==> config.mk <==
export PLATFORM = ihp-sg13g2
export DESIGN_NAME = upsample_ctrl
export DESIGN_NICKNAME = d
export VERILOG_FILES = /design/src/rtl/upsample_pkg.sv /design/src/rtl/upsample_line_buf.sv /design/src/rtl/upsample_ctrl.sv
export SDC_FILE = /design/constraint.sdc
export NUM_CORES = 1
export LEC_CHECK = 0
export BUFFER_PORTS_ARGS = -buffer_cell sg13g2_buf_4
export CAP_MARGIN = 20
export CORE_AREA = 30 30 385 388
export CTS_BUF_LIST = sg13g2_buf_4 sg13g2_buf_8
export DETAILED_ROUTE_END_ITERATION = 7
export DIE_AREA = 0 0 415 418
export HOLD_SLACK_MARGIN = 0.08
export SYNTH_ARGS = -nofsm -noshare
export SYNTH_HDL_FRONTEND = slang
export SYNTH_SLANG_ARGS = --single-unit
==> constraint.sdc <==
create_clock -name clk -period 2.25 [get_ports clk]
set_input_delay 0 -clock clk [delete_from_list [all_inputs] [get_ports clk]]
set_output_delay 0 -clock clk [all_outputs]
set_load 0.1 [all_outputs]
==> src/rtl/upsample_pkg.sv <==
// Shared types and defaults for the 2x nearest-neighbour upsample sequencer.
package upsample_pkg;

  typedef enum logic [2:0] {
    ST_IDLE  = 3'd0,
    ST_FILL  = 3'd1,
    ST_EMIT0 = 3'd2,
    ST_EMIT1 = 3'd3,
    ST_FIN   = 3'd4
  } state_e;

  localparam int DATA_W_DEF = 8;
  localparam int IMG_W_DEF  = 64;
  localparam int IMG_H_DEF  = 48;
  localparam int UP_FACTOR  = 2;

endpackage

==> src/rtl/upsample_line_buf.sv <==
// Single-row pixel store: one write port, one synchronous read port, storage not reset.
module upsample_line_buf #(
  parameter int DATA_W = 8,
  parameter int DEPTH  = 64,
  parameter int AW     = 6
) (
  input  logic              clk,
  input  logic              we,
  input  logic [AW-1:0]     waddr,
  input  logic [DATA_W-1:0] wdata,
  input  logic [AW-1:0]     raddr,
  output logic [DATA_W-1:0] rdata
);

  logic [DATA_W-1:0] mem [DEPTH];

  always_ff @(posedge clk) begin
    if (we) mem[waddr] <= wdata;
    rdata <= mem[raddr];
  end

endmodule

==> src/rtl/upsample_ctrl.sv <==
// Frame sequencer for the 2x nearest-neighbour upsample: fills one row from a FWFT FIFO,
// then replays it twice with each pixel doubled. Optional sof/eol marks under UPSAMPLE_CTRL_MARK_EN.
module upsample_ctrl
  import upsample_pkg::*;
#(
  parameter int DATA_W = DATA_W_DEF,
  parameter int IMG_W  = IMG_W_DEF,
  parameter int IMG_H  = IMG_H_DEF,
  parameter int COL_W  = 6,
  parameter int ROW_W  = 6
) (
  input  logic              clk,
  input  logic              rst,
  input  logic              start,
  output logic              busy,
  output logic              done,
  input  logic [DATA_W-1:0] din,
  input  logic              empty,
  output logic              rd_en,
  output logic [DATA_W-1:0] dout,
  output logic              valid_out,
  input  logic              ready_out,
  output logic [ROW_W:0]    out_row,
`ifdef UPSAMPLE_CTRL_MARK_EN
  output logic [COL_W:0]    out_col,
  output logic              sof,
  output logic              eol
`else
  output logic [COL_W:0]    out_col
`endif
);

  localparam int BEATS = UP_FACTOR * IMG_W;
  localparam logic [COL_W:0]   LAST_BEAT = (COL_W+1)'(BEATS - 1);
  localparam logic [COL_W-1:0] LAST_COL  = COL_W'(IMG_W - 1);
  localparam logic [ROW_W-1:0] LAST_ROW  = ROW_W'(IMG_H - 1);

  state_e            state;
  logic [COL_W-1:0]  in_col;
  logic [ROW_W-1:0]  in_row;
  logic [COL_W:0]    beat;
  logic              pass_done;
  logic              rd_ok;
  logic              emitting, fire, last_fire, can_load, adv_pix;
  logic [COL_W-1:0]  raddr;
  logic [DATA_W-1:0] rdata;

  assign emitting  = (state == ST_EMIT0) || (state == ST_EMIT1);
  assign rd_en     = (state == ST_FILL) & ~empty;
  assign fire      = valid_out & ready_out;
  assign last_fire = fire & (out_col == LAST_BEAT);
  assign can_load  = emitting & rd_ok & ~pass_done & (~valid_out | ready_out);

  // Read address runs one beat ahead so rdata already holds the pixel for the next load.
  assign adv_pix = can_load & beat[0] & (beat != LAST_BEAT);
  assign raddr   = beat[COL_W:1] + COL_W'(adv_pix);

  upsample_line_buf #(
    .DATA_W (DATA_W),
    .DEPTH  (IMG_W),
    .AW     (COL_W)
  ) u_line_buf (
    .clk   (clk),
    .we    (rd_en),
    .waddr (in_col),
    .wdata (din),
    .raddr (raddr),
    .rdata (rdata)
  );

  always_ff @(posedge clk or negedge rst) begin
    if (!rst) begin
      state     <= ST_IDLE;
      in_col    <= '0;
      in_row    <= '0;
      beat      <= '0;
      pass_done <= 1'b0;
      rd_ok     <= 1'b0;
      busy      <= 1'b0;
      done      <= 1'b0;
      valid_out <= 1'b0;
      dout      <= '0;
      out_row   <= '0;
      out_col   <= '0;
`ifdef UPSAMPLE_CTRL_MARK_EN
      sof       <= 1'b0;
      eol       <= 1'b0;
`endif
    end else begin
      done <= 1'b0;

      if (can_load) begin
        valid_out <= 1'b1;
        dout      <= rdata;
        out_col   <= beat;
        out_row   <= {in_row, state == ST_EMIT1};
`ifdef UPSAMPLE_CTRL_MARK_EN
        sof       <= (beat == '0) && (in_row == '0) && (state == ST_EMIT0);
        eol       <= (beat == LAST_BEAT);
`endif
        if (beat == LAST_BEAT) pass_done <= 1'b1;
        else                   beat      <= beat + 1'b1;
      end else if (fire) begin
        valid_out <= 1'b0;
`ifdef UPSAMPLE_CTRL_MARK_EN
        sof       <= 1'b0;
        eol       <= 1'b0;
`endif
      end

      case (state)
        ST_IDLE: begin
          if (start) begin
            state  <= ST_FILL;
            busy   <= 1'b1;
            in_col <= '0;
            in_row <= '0;
          end
        end
        ST_FILL: begin
          beat      <= '0;
          pass_done <= 1'b0;
          rd_ok     <= 1'b0;
          if (rd_en) begin
            if (in_col == LAST_COL) begin
              in_col <= '0;
              state  <= ST_EMIT0;
            end else begin
              in_col <= in_col + 1'b1;
            end
          end
        end
        ST_EMIT0: begin
          rd_ok <= 1'b1;
          if (last_fire) begin
            state     <= ST_EMIT1;
            beat      <= '0;
            pass_done <= 1'b0;
            rd_ok     <= 1'b0;
          end
        end
        ST_EMIT1: begin
          rd_ok <= 1'b1;
          if (last_fire) begin
            beat      <= '0;
            pass_done <= 1'b0;
            rd_ok     <= 1'b0;
            if (in_row == LAST_ROW) begin
              state <= ST_FIN;
              done  <= 1'b1;
            end else begin
              in_row <= in_row + 1'b1;
              state  <= ST_FILL;
            end
          end
        end
        ST_FIN: begin
          busy  <= 1'b0;
          state <= ST_IDLE;
        end
        default: state <= ST_IDLE;
      endcase
    end
  end

endmodule

# Word level (Yosys, flattened, before mapping)
# Memories as Yosys holds them, arrays and structs flattened. A register that Yosys moved wholly into a read port is not among the register bits.
# Index checks and enable logic that the tools add are counted.
# op_classes
add_sub_neg,4
eq_ne,15
mux,33
n_bitwise,12
n_reduce_logical,12
# op_table
op,n
$mux 6,5
$pmux 6 s2,2
$mux 7,3
$mux 3,6
$eq 7x7->1 const B,2
$pmux 7 s2,1
$add 6x1->6 const B,2
$eq 6x6->1 const B,2
$mux 1,12
$pmux 3 s4,1
$ne 2x2->1 const B,5
$reduce_bool 2->1,5
$and 1x1->1,8
$add 7x1->7 const B,1
$ne 7x7->1 const B,1
$add 6x1->6,1
$eq 3x2->1 const B,2
$pmux 1 s2,3
$reduce_and 5->1,1
$reduce_and 4->1,1
$eq 3x1->1 const B,1
$eq 3x3->1 const B,1
$logic_not 3->1,1
$not 1->1,3
6 further kinds,6
# word_totals
regBits,49
ram_bits,512
inputBits,13
output_inout_bits,26
word_cells,89
memories,1
# mem_list
name,words,width,rd,rd_ports_with_merged_regs,wr,line_no,text
u_line_buf.mem,64,8,1,1,1,upsample_line_buf.sv:15,logic [DATA_W-1:0] mem [DEPTH];

# Logic depth before layout (Yosys ltp)
# Gate-level depths: netlist of run 1.
# logic_depth
depth_word,8
depth_mapped,15
mapped_depth_nobuf,9

# Cells and area by module
# From an unflattened synthesis of run 1, not the netlist that was laid out.
# hier_totals
hier_cells,1835
area_unflattened_um2,49391.4
# by_module_without_submodules
mod,n_inst,cells_each,area_per_inst_um2,seq_area_each_um2
upsample_line_buf,1,1619,45289.2,25474.2
upsample_ctrl,1,216,4102.2,2400.5

# Worst setup path after synthesis of run 1
# No wires, ideal clock.
# synth_path
kind,flip-flop to flip-flop
startpoint,register valid_out
endpoint,register u_line_buf.rdata[3] (read register of u_line_buf.mem)
setup_time_ns,0.122
arrival_time_ns,1.959
t_required_ns,2.128
path_slack_ns,0.169
path_stages_with_launch,12
path_buffers,4
synth_period_minus_slack_ns,2.081
path_cell_list,dfrbpq_1 > nor2b_1 > nor4_2 > buf_8 > mux2_1 > buf_8 > buf_4 > buf_4 > mux2_1 > mux4_1 > mux4_1 > mux2_1
# synth_between
elab_chain_len,6
# synth_rtl
element,line_no,text
start: declaration,upsample_ctrl.sv:21,"output logic valid_out,"
start signal: assignment,upsample_ctrl.sv:81,valid_out <= 1'b0;
start signal: assignment,upsample_ctrl.sv:93,valid_out <= 1'b1;
start signal: assignment,upsample_ctrl.sv:104,valid_out <= 1'b0;
$not 1->1,upsample_ctrl.sv:52,assign can_load = emitting & rd_ok & ~pass_done & (~valid_out | ready_out);
$or 1x1->1,upsample_ctrl.sv:52,
$and 1x1->1,upsample_ctrl.sv:52,
$and 1x1->1 (2 in a row),upsample_ctrl.sv:55,assign adv_pix = can_load & beat[0] & (beat != LAST_BEAT);
$add 6x1->6,upsample_ctrl.sv:56,assign raddr = beat[COL_W:1] + COL_W'(adv_pix);
end: declaration,upsample_line_buf.sv:12,output logic [DATA_W-1:0] rdata
# Every way passes these cells.
# A chain may end at the register's enable or synchronous reset.

# Worst setup path after layout of run 1
# layout_path
startpoint,register state[2]
endpoint,register u_line_buf.rdata[0] (read register of u_line_buf.mem)
# layout_between
elab_chain_len,8
word_cells_on_any_way,9
classes_between,add/sub (1); eq/ne (2); bitwise (5); reduce/logical (1)
# layout_rtl
element,line_no,text
start: declaration,upsample_ctrl.sv:38,state_e state;
start signal: assignment,upsample_ctrl.sv:73,state <= ST_IDLE;
start signal: assignment,upsample_ctrl.sv:114,state <= ST_FILL;
start signal: assignment,upsample_ctrl.sv:127,state <= ST_EMIT0;
$eq 3x2->1,upsample_ctrl.sv:48,assign emitting = (state == ST_EMIT0) || (state == ST_EMIT1);
$logic_or 1x1->1 *,upsample_ctrl.sv:48,
$and 1x1->1 * (3 in a row),upsample_ctrl.sv:52,
$and 1x1->1 * (2 in a row),upsample_ctrl.sv:55,
$add 6x1->6 *,upsample_ctrl.sv:56,
# Every way passes the cells marked *; elsewhere a longest branch is shown, timed or not.

==> flow_summary.json, run 1 <==
{
  "r2r_start": "state[2]",
  "worst_slack_ns": 0.1126,
  "synth-compound-area-share_pct": 1.738,
  "fin_nets": 2769,
  "grt_overflow": 0,
  "cp-start-kind": "flop",
  "min_path_type": "in2reg",
  "die_h_um": 418,
  "synth_comb_area_leader": "multiplexers",
  "initialDrtViolationCount": 825,
  "grt_pass1_vias": 18280,
  "min_to": "valid_out",
  "cts_tree": "done",
  "crit_fanout": 7,
  "violations": "max-fanout violations",
  "cts_buffers": 89,
  "reg2reg_depth": 13,
  "dp_slack_ns": 0.04561,
  "fill_cells": 7013,
  "syn_area_um2": 50110,
  "routed_wl_um": 96390,
  "drive_gt1_share_pct": 8.683,
  "drt_first_pass_iters": 5,
  "drc": 0,
  "initial_core_util_pct": 39.76,
  "final_common_cell": "mux2_1",
  "powerDensity_nw_per_um2": 414.6,
  "seqCellArea_um2": 27870,
  "fp.dieW_um": 415,
  "setup_viol": 0,
  "synthToLayoutAreaGrowth_pct": 13.83,
  "holdPathStages": 3,
  "post-route-cell-area_um2": 57040,
  "clk_pin_slew_worst_paths_ns": 0.04,
  "slew-limit-headroom_pct": 77.48,
  "grt_use_total_pct": 7.189,
  "critPathKind": "reg2reg",
  "place_area_um2": 54420,
  "core_area_um2": 126000,
  "finalNonFillerCells": 2764,
  "cp.arrival_ns": 2.41,
  "cap_violations": 0,
  "dr_total_vias": 16870,
  "worstHoldStart": "ready_out",
  "clk_latency_ns": 0.39,
  "rsz0062_at_grt": "yes",
  "antenna_cells": 0,
  "max_slew.worst_pin.slew_ns": 0.5647,
  "via_per_inst": 6.103,
  "crit_path_end_kind": "flop",
  "post-route-min-period_ns": 2.137,
  "peakVddDrop_uv": 8337,
  "dp.cells": 2645,
  "r2r_end": "u_line_buf.rdata[0]",
  "wl_per_cell_um": 34.87,
  "clock_sinks": 569,
  "grt_first_pass_wirelength_um": 143100,
  "cp.required_ns": 2.52,
  "finalPower_uw": 23650,
  "place_congestion": 0.4847,
  "grt_max_degree": 17,
  "clock-root-buffer": "buf_8",
  "synthDistinctLibCells": 35,
  "run_status": "complete, but fails checks",
  "ant_nets": 0,
  "hold_viol": 0,
  "synth-simple-area-share_pct": 5.456,
  "skew_ns": 0.01693,
  "io_buffer_count": 38,
  "dieArea_um2": 173500,
  "rows": 94,
  "synthXorXnorAreaFrac_pct": 0.02897,
  "multiInputGateArea_um2": 19690,
  "clock_path_buffers": 3,
  "synth_mux_area_share_pct": 31.99,
  "synthCells": 2042,
  "drv_fanout": 1,
  "taps": 0,
  "avgSynthCellArea_um2": 24.54,
  "mostFrequentLayoutCells": "mux2_1 (743), dfrbpq_1 (569), tiehi (520)",
  "io_pins": 39,
  "yosysWarnings": 1,
  "htreeDepth": 4,
  "timing.fmax_mhz": 467.9,
  "seq_area_frac_synth_pct": 55.62,
  "dp_hpwl_um": 73630,
  "antenna_found_initial": 0,
  "finalMaxSlewViolations": 0,
  "leakage_uw": 4.666,
  "r2r_slack_ns": 0.11,
  "finalCritPeriodShare_pct": 95.00,
  "synth_seq_cells": 569
}
-- cells in the mapped netlist, drive strengths merged --
| library cell | count | area share [%] |
|---|---|---|
| mux2 | 745 | 27 |
| dfrbpq | 569 | 56 |
| buf | 227 | 4.9 |
| nor2 | 116 | 1.7 |
| nand2 | 67 | 0.97 |
| mux4 | 66 | 5.0 |
| o21ai | 49 | 0.89 |
| nor3 | 39 | 0.74 |
| inv | 23 | 0.25 |
| nand3 | 23 | 0.42 |
| a21oi | 19 | 0.34 |
| nand4 | 18 | 0.39 |
| nand2b | 14 | 0.26 |
| and2 | 12 | 0.22 |
| nor2b | 12 | 0.22 |
| a221oi | 9 | 0.26 |
| a21o | 8 | 0.20 |
| nor4 | 6 | 0.17 |
| and3 | 5 | 0.13 |
| or2 | 5 | 0.094 |
| or3 | 5 | 0.13 |
| a22oi | 2 | 0.043 |
| and4 | 1 | 0.029 |
| tiehi | 1 | 0.014 |
| xor2 | 1 | 0.029 |
-- how the worst max path moves through the flow --
| stage | start | end | slack, ns | depth (start not counted) |
|---|---|---|---|---|
| floorplan | valid_out | u_line_buf.rdata[3] | 0.17 | 11 |
| global placement | state[2] | u_line_buf.rdata[2] | 0.03 | 10 |
| detailed placement | state[2] | u_line_buf.rdata[0] | 0.05 | 13 |
| CTS | state[2] | u_line_buf.rdata[0] | 0.03 | 13 |
| global route | state[2] | u_line_buf.rdata[0] | -0.03 | 13 |
| finish | state[2] | u_line_buf.rdata[0] | 0.11 | 13 |
-- kinds of logic after synthesis --
kind of cell,Yosys count
xor gates and xnor gates,1
AOI/OAI and AO/OA,87
other,1
DFF,569
muxes,811
and+or+nand+nor,323
buffers and inverters,250
-- through the flow --
| step | TNS [ns] | hold WS [ns] | util, % |
|---|---|---|---|
| 6_report | 0 | 0.1585 | 45.26 |
| 5_1_grt | -0.02507 | 0.08739 | 45.26 |
| 3_5_place_dp | 0 | 0.1587 | 43.18 |
| 4_1_cts | 0 | 0.08421 | 45.17 |
| 3_3_place_gp | 0 | 0.1545 | 43.18 |
| 2_1_floorplan | 0 | 0.07382 | - |
-- critical path, cell delays in order, from the launching register on --
cell and delay (ns):
dfrbpq_1 0.19, nand2b_2 0.14, nor4_2 0.20, buf_2 0.16, and4_1 0.21, nor2_2 0.07
buf_2 0.14, buf_2 0.16, nor3_1 0.17, nor3_2 0.09, a221oi_1 0.17, buf_1 0.13
nor3_1 0.06, or3_1 0.15
-- where the power goes --
group | internal, uW | switching (uW)
registers | 14900 | 333
clock network | 3200 | 2570
logic | 1260 | 1350
total | 19400 | 4260
-- layer usage --
layer | vias to the layer above | global-route usage [%] | wire [um]
Metal2 | 7853 | 17.43 | 50810
Metal4 | 2 | 0.08353 | 2394
Metal1 | 8691 | - | -
Metal5 | - | 0 | 2
Metal3 | 322 | 11.75 | 43190
-- what timing repair did --
action	4_1_cts	5_1_grt
hold buffers	12	0
setup buffers	0	8
resized for setup	0	13
endpoints found under the setup margin	0	8
hold endpoints to repair	180	0
-- flip-flops by register name, summed over array words and instances (netlist names) --
| register | cells |
|---|---|
| u_line_buf.mem | 512 |
| dout | 8 |
| u_line_buf.rdata | 8 |
| beat | 7 |
| out_col | 7 |
| out_row | 7 |
| in_col | 6 |
| in_row | 6 |
| state | 3 |
| busy | 1 |
| done | 1 |
| pass_done | 1 |
| rd_ok | 1 |
| valid_out | 1 |
-- layout make-up --
cell class	count	share of cell area, %
clock buffers	98	4.052
clock inverters	1	0.01908
multi-input cells	1222	34.51
repair buffers	331	5.713
tie cells	520	6.616
inverters	23	0.2227
flip-flops and latches	569	48.87
Power figures use the tool's default switching activity.
==> inputs of run 2 (changes only) <==
- clock period: 2.25 -> 1.75 ns (I/O delays scaled with it)
==> run 2 against run 1 <==
- the flow finishes with violations (max-fanout violations, negative setup slack)
- sequential share of layout area down 2.7 points
- final cell count is 4.1% higher
- clock-buffer cell count fell by 1
- critical path depth up 2
- first-iteration DRC count decreased by 6.8%
- critical endpoint is now u_line_buf.rdata[1]
- largest power group unchanged
- maximum frequency is 0.41% higher
==> flow_summary.json, run 2 (synthesis results as in run 1) <==
{
  "max_stage_delay_ns": 0.25,
  "worst_slack_ns": -0.3786,
  "skew_ns": 0.01468,
  "max_slew.worst_pin.slew_ns": 0.4567,
  "dp_slack_ns": -0.5054,
  "metal2_length_um": 50640,
  "reg_top3": "u_line_buf.mem (512), dout (8), u_line_buf.rdata (8)",
  "fin_nets": 2881,
  "dr_total_vias": 17430,
  "crit_family": "simple AND/OR/NAND/NOR gates",
  "cap_violations": 0,
  "wl_per_cell_um": 34.22,
  "finalNonFillerCells": 2876,
  "die_h_um": 418,
  "cp.arrival_ns": 2.39,
  "clock_path_buffers": 3,
  "wl_metal3_um": 45350,
  "crit_chain": "nand2b_2 > nor4_2 > mux2_2 > buf_1 > buf_8 > buf_8 > buf_16 > buf_8 > mux2_2 > nor3_2 > nor3_2 > a221oi_1 > buf_2 > a21oi_2 > or3_1",
  "peakVddDrop_uv": 10780,
  "grt_use_total_pct": 7.310,
  "rsz0062_at_grt": "yes",
  "setup_viol": 8,
  "cp_common_cell": "buf_8",
  "antenna_found_initial": 1,
  "regMostFlops": "u_line_buf.mem",
  "finalMaxSlewViolations": 0,
  "initialDrtViolationCount": 769,
  "htreeDepth": 4,
  "synthToLayoutAreaGrowth_pct": 20.54,
  "grt_max_degree": 17,
  "fill_cells": 6800,
  "leakage_uw": 4.541,
  "core_area_um2": 126000,
  "fp.dieW_um": 415,
  "clock_sinks": 569,
  "cp.required_ns": 2.01,
  "worst-path-buf-inv": 6,
  "min_path_type": "in2reg",
  "critPathKind": "reg2reg",
  "drive_gt1_share_pct": 13.77,
  "wl_metal4_um": 2400,
  "via_per_inst": 6.059,
  "post-route-cell-area_um2": 60410,
  "cp.depth": 15,
  "drc": 0,
  "violations": "max-fanout violations, negative setup slack",
  "dp.cells": 2722,
  "hold_viol": 0,
  "slew-limit-headroom_pct": 81.79,
  "grt_first_pass_wirelength_um": 145900,
  "dieArea_um2": 173500,
  "routed_wl_um": 98430,
  "finalCritPeriodShare_pct": 121.6,
  "mostFrequentLayoutCells": "mux2_1 (742), dfrbpq_1 (567), tiehi (520)",
  "clock-root-buffer": "buf_8",
  "io_pins": 39,
  "ant_nets": 0,
  "drv_fanout": 1,
  "cts_buffers": 89,
  "grt_overflow": 0,
  "cts_tree": "done",
  "slowest_stage": "mux2_2",
  "largest_reg_flops": 512,
  "dp_hpwl_um": 73640,
  "timing.fmax_mhz": 469.8,
  "run_status": "complete, but fails checks",
  "grt_pass1_vias": 18980,
  "post-route-min-period_ns": 2.129,
  "place_congestion": 0.5160,
  "initial_core_util_pct": 39.76,
  "holdPathStages": 4,
  "crit_fanout": 8,
  "clk_pin_slew_worst_paths_ns": 0.04,
  "final_common_cell": "mux2_1",
  "cp-start-kind": "flop",
  "taps": 0,
  "place_area_um2": 56700,
  "crit_path_end_kind": "flop",
  "io_buffer_count": 38,
  "clk_latency_ns": 0.38,
  "drt_first_pass_iters": 4,
  "antenna_cells": 0,
  "reg2reg_depth": 15,
  "rows": 94,
  "powerDensity_nw_per_um2": 508.8
}
run 2: cell types whose count changed in the layout (fill, tap and decap cells not counted), sizes merged:
cell,change
dlygate4sd3,-1
inv,+1
buf,+112
run 2: area by class of cell:
class	instances	area, um^2	share of cell area, %
clock inverters	2	18.14	0.03004
clock buffers	97	2288	3.788
flip-flops and latches	569	27880	46.15
multi-input cells	1222	19870	32.90
tie cells	520	3774	6.248
repair buffers	443	6447	10.67
inverters	23	127.0	0.2103
run 2: worst reg2reg max path, stage by stage, from the launching register on:
cell and delay [ns]:
dfrbpq_2 0.18, nand2b_2 0.12, nor4_2 0.20, mux2_2 0.25, buf_1 0.10, buf_8 0.08
buf_8 0.09, buf_16 0.09, buf_8 0.08, mux2_2 0.16, nor3_2 0.11, nor3_2 0.06
a221oi_1 0.14, buf_2 0.12, a21oi_2 0.06, or3_1 0.16
run 2: final timing paths:
kind,start,to,slack (ns)
setup / recovery,state[2],u_line_buf.rdata[1],-0.38
hold / removal,empty,in_col[0],0.13
setup reg to reg,state[2],u_line_buf.rdata[1],-0.38
hold reg to reg,busy,busy,0.30
max in group asynchronous,rst,in_col[3],1.01
min in group asynchronous,rst,dout[7],0.19
run 2: through the flow:
step / TNS (ns) / util [%] / power, uW / hold slack [ns]
finish: -2.752 / 47.93 / 30730 / 0.1343
global route: -4.995 / 47.93 / 31600 / 0.08424
CTS: -2.807 / 47.55 / 30760 / 0.1005
detailed placement: -3.389 / 44.98 / 23310 / 0.1947
global placement: -3.120 / 44.98 / 23250 / 0.1918
floorplan: -0.3915 / - / 22180 / 0.07385
run 2: metal layers:
layer	share of wire (%)	GRT usage [%]	up-vias
Metal5	0.047	0	-
Metal1	-	-	8932
Metal3	46	12.29	286
Metal2	51	17.19	8204
Metal4	2.4	0.1933	4
run 2: timing repair:
action	in CTS	in global routing
hold buffers	11	0
setup buffers	30	22
gates cloned	0	0
pin swaps	24	26
gates resized for setup	58	48
hold endpoints to repair	196	0
setup endpoints to repair	58	344
run 2: where the power goes:
part | total (uW) | switching [uW] | internal, uW
clock network | 7380 | 3290 | 4080
logic | 3750 | 1810 | 1940
registers | 19600 | 427 | 19200
==> inputs of run 3 (changes only) <==
--- a/config.mk
+++ b/config.mk
@@ -7,8 +7,10 @@
 export LEC_CHECK = 0
+export ABC_AREA = 1
 export BUFFER_PORTS_ARGS = -buffer_cell sg13g2_buf_4
 export CAP_MARGIN = 20
-export CORE_AREA = 30 30 385 388
+export CORE_AREA = 30 30 395 398
 export CTS_BUF_LIST = sg13g2_buf_4 sg13g2_buf_8
+export CTS_CLUSTER_DIAMETER = 200
 export DETAILED_ROUTE_END_ITERATION = 7
-export DIE_AREA = 0 0 415 418
+export DIE_AREA = 0 0 425 428
 export HOLD_SLACK_MARGIN = 0.08
--- a/constraint.sdc
+++ b/constraint.sdc
@@ -3,2 +3,2 @@
 set_output_delay 0 -clock clk [all_outputs]
-set_load 0.1 [all_outputs]
+set_load 0.005 [all_outputs]
==> run 3 against run 2 <==
- the flow still finishes with violations (max-fanout violations, negative setup slack)
- global-route usage is 0.71 points higher
- critical path type unchanged
- final cell count rose by 47%
- largest power group unchanged
- sequential share of layout area shrank 2.0 points
- sequential cell count did not move
- clock skew about the same
- highest routed layer unchanged
- sequential power increased by 4%
- register-to-register slack improved by 0.22 ns
- synthesized cell count is 60% higher
==> flow_summary.json, run 3 <==
{
  "critPathKind": "reg2reg",
  "final_common_cell": "nand2_1",
  "cts_buffers": 89,
  "synth_top_area_share_pct": 52.69,
  "dieArea_um2": 181900,
  "via_per_inst": 5.742,
  "io_pins": 39,
  "yosysTopAreaCell": "dfrbpq_1",
  "reg_top3": "u_line_buf.mem (512), dout (8), u_line_buf.rdata (8)",
  "max_slew.worst_pin.slew_ns": 0.3531,
  "routed_wl_um": 115000,
  "grt_first_pass_wirelength_um": 171400,
  "synthToLayoutAreaGrowth_pct": 19.28,
  "finalPower_uw": 31020,
  "dp_slack_ns": -0.4136,
  "core_area_um2": 133600,
  "ant_nets": 0,
  "grt_use_total_pct": 8.018,
  "setup_viol": 8,
  "cts_tree": "done",
  "min_path_type": "in2async",
  "grt_pass1_vias": 24340,
  "dr_total_vias": 24340,
  "clk_latency_ns": 0.39,
  "post-route-min-period_ns": 1.910,
  "grt_max_degree": 17,
  "cp.arrival_ns": 2.17,
  "synthDistinctLibCells": 31,
  "avgSynthCellArea_um2": 16.21,
  "drv_fanout": 1,
  "violations": "max-fanout violations, negative setup slack",
  "rsz0062_at_grt": "yes",
  "drt_first_pass_iters": 5,
  "clock-root-buffer": "buf_8",
  "hold_viol": 0,
  "initial_core_util_pct": 39.61,
  "finalCritPeriodShare_pct": 109.1,
  "rows": 97,
  "synth_seq_cells": 569,
  "powerDensity_nw_per_um2": 491.5,
  "post-synth-top-count-cell": "nand2_1",
  "grt_overflow": 0,
  "io_buffer_count": 38,
  "htreeDepth": 4,
  "place_congestion": 0.5000,
  "crit_path_end_kind": "flop",
  "wl_per_cell_um": 27.13,
  "slew-limit-headroom_pct": 85.92,
  "synth_flop_cell": "dfrbpq_1",
  "clock_path_buffers": 3,
  "fp.dieW_um": 425,
  "drc": 0,
  "peakVddDrop_uv": 8317,
  "taps": 0,
  "antenna_cells": 0,
  "ys_top_cells_by_area": "dfrbpq_1 (53%), o21ai_1 (9.3%), nand2_1 (9.1%)",
  "crit_fanout": 8,
  "yosysWarnings": 1,
  "seq_area_frac_synth_pct": 52.69,
  "run_status": "complete, but fails checks",
  "leakage_uw": 4.742,
  "regMostFlops": "u_line_buf.mem",
  "syn_area_um2": 52910,
  "cap_violations": 0,
  "initialDrtViolationCount": 1257,
  "timing.fmax_mhz": 523.7,
  "finalMaxSlewViolations": 0,
  "drive_gt1_share_pct": 12.20,
  "worst_slack_ns": -0.1596,
  "ys_top_cells_by_count": "nand2_1 (660), dfrbpq_1 (569), o21ai_1 (544)",
  "die_h_um": 428,
  "fin_nets": 4244,
  "largest_reg_flops": 512,
  "skew_ns": 0.01456,
  "antenna_found_initial": 0,
  "cp-start-kind": "flop",
  "clock_sinks": 569,
  "clk_pin_slew_worst_paths_ns": 0.03,
  "dp_hpwl_um": 88630,
  "fill_cells": 7890,
  "mostFrequentLayoutCells": "nand2_1 (638), dfrbpq_1 (566), o21ai_1 (544)",
  "cp.required_ns": 2.01,
  "synthCells": 3263
}
[run 3: cell count changes in the layout (fill, tap and decap cells not counted), moves of 41 or more]
cell	delta
buf_1	+144
o21ai_1	+495
nand2_1	+574
mux2_1	-733
mux4_1	-66
nand3b_1	+150
buf_4	+64
nand3_1	+480
buf_2	+86
nor2_1	-41
nand2b_1	+282
[run 3: logic make-up after synthesis]
family | share of synthesized area, %
simple gates | 27.85
flops | 52.69
compound gates | 9.657
buf+inv | 9.434
mux | 0.3086
xor+xnor | 0.05487
other cells | 0.01372
[run 3: metal layers]
layer,up-vias,wire length (um),global-route usage (%)
Metal5,-,48,0
Metal1,12730,-,-
Metal4,8,3768,0.1902
Metal3,522,52460,13.55
Metal2,11080,58740,18.85
[run 3: worst paths after layout]
check                                        endpoint  slack, ns             startpoint  cells after the start
worst max-delay path              u_line_buf.rdata[1]      -0.16              pass_done                     18
worst min-delay path                             busy       0.19                    rst                      2
worst max register to register    u_line_buf.rdata[1]      -0.16              pass_done                     18
worst min register to register  u_line_buf.mem[41][5]       0.28  u_line_buf.mem[41][5]                      2
max in group asynchronous                     beat[0]       1.08                    rst                      4
min in group clk                              dout[6]       0.19              ready_out                      6
[run 3: per-stage QoR]
stage | area [um^2] | cells | utilization (%) | setup TNS, ns | hold slack, ns
CTS | 62220 | 4223 | 46.58 | -0.7475 | 0.1373
detailed placement | 59150 | 4102 | 44.28 | -2.559 | 0.1998
floorplan | 56670 | 3782 | - | 0 | 0.09701
finish | 63110 | 4239 | 47.24 | -0.9782 | 0.1894
global placement | 59140 | 4100 | 44.27 | -1.880 | 0.1965
global route | 63110 | 4239 | 47.24 | -1.891 | 0.1165
[run 3: repair_timing]
item	4_1_cts	5_1_grt
setup buffers	16	17
resized for setup	80	88
pin swaps	46	75
endpoints found under the setup margin	9	332
hold buffers	14	0
endpoints found under the hold margin	67	0
[run 3: final cells by class]
class                      instances  area (um^2)  area share (%)
sequential                       569        27880           44.18
multi-input combinational       2274        20140           31.91
timing repair buffer             707         8537           13.53
tie                              520         3774           5.980
clock buffer                      97         2288           3.625
inverter                          70        466.3          0.7389
clock inverter                     2        23.59         0.03738
[run 3: report_power, final]
group	total (uW)	internal [uW]	switching, uW
logic	3130	1300	1830
clock network	7450	4090	3360
registers	20400	19800	600
total	31000	25200	5790
[run 3: critical path: stages, from the launching register on]
cell      delay [ns]
dfrbpq_1        0.17
inv_2           0.03
nand2_2         0.05
nor2_2          0.09
nand4_1         0.15
nand2_2         0.10
nand2_2         0.14
buf_8           0.13
buf_1           0.10
buf_2           0.13
buf_1           0.12
nor2_1          0.06
nand3b_1        0.08
nand3_1         0.09
nand3_1         0.06
nand3_1         0.08
nand3_1         0.06
buf_4           0.11
nand2_1         0.04
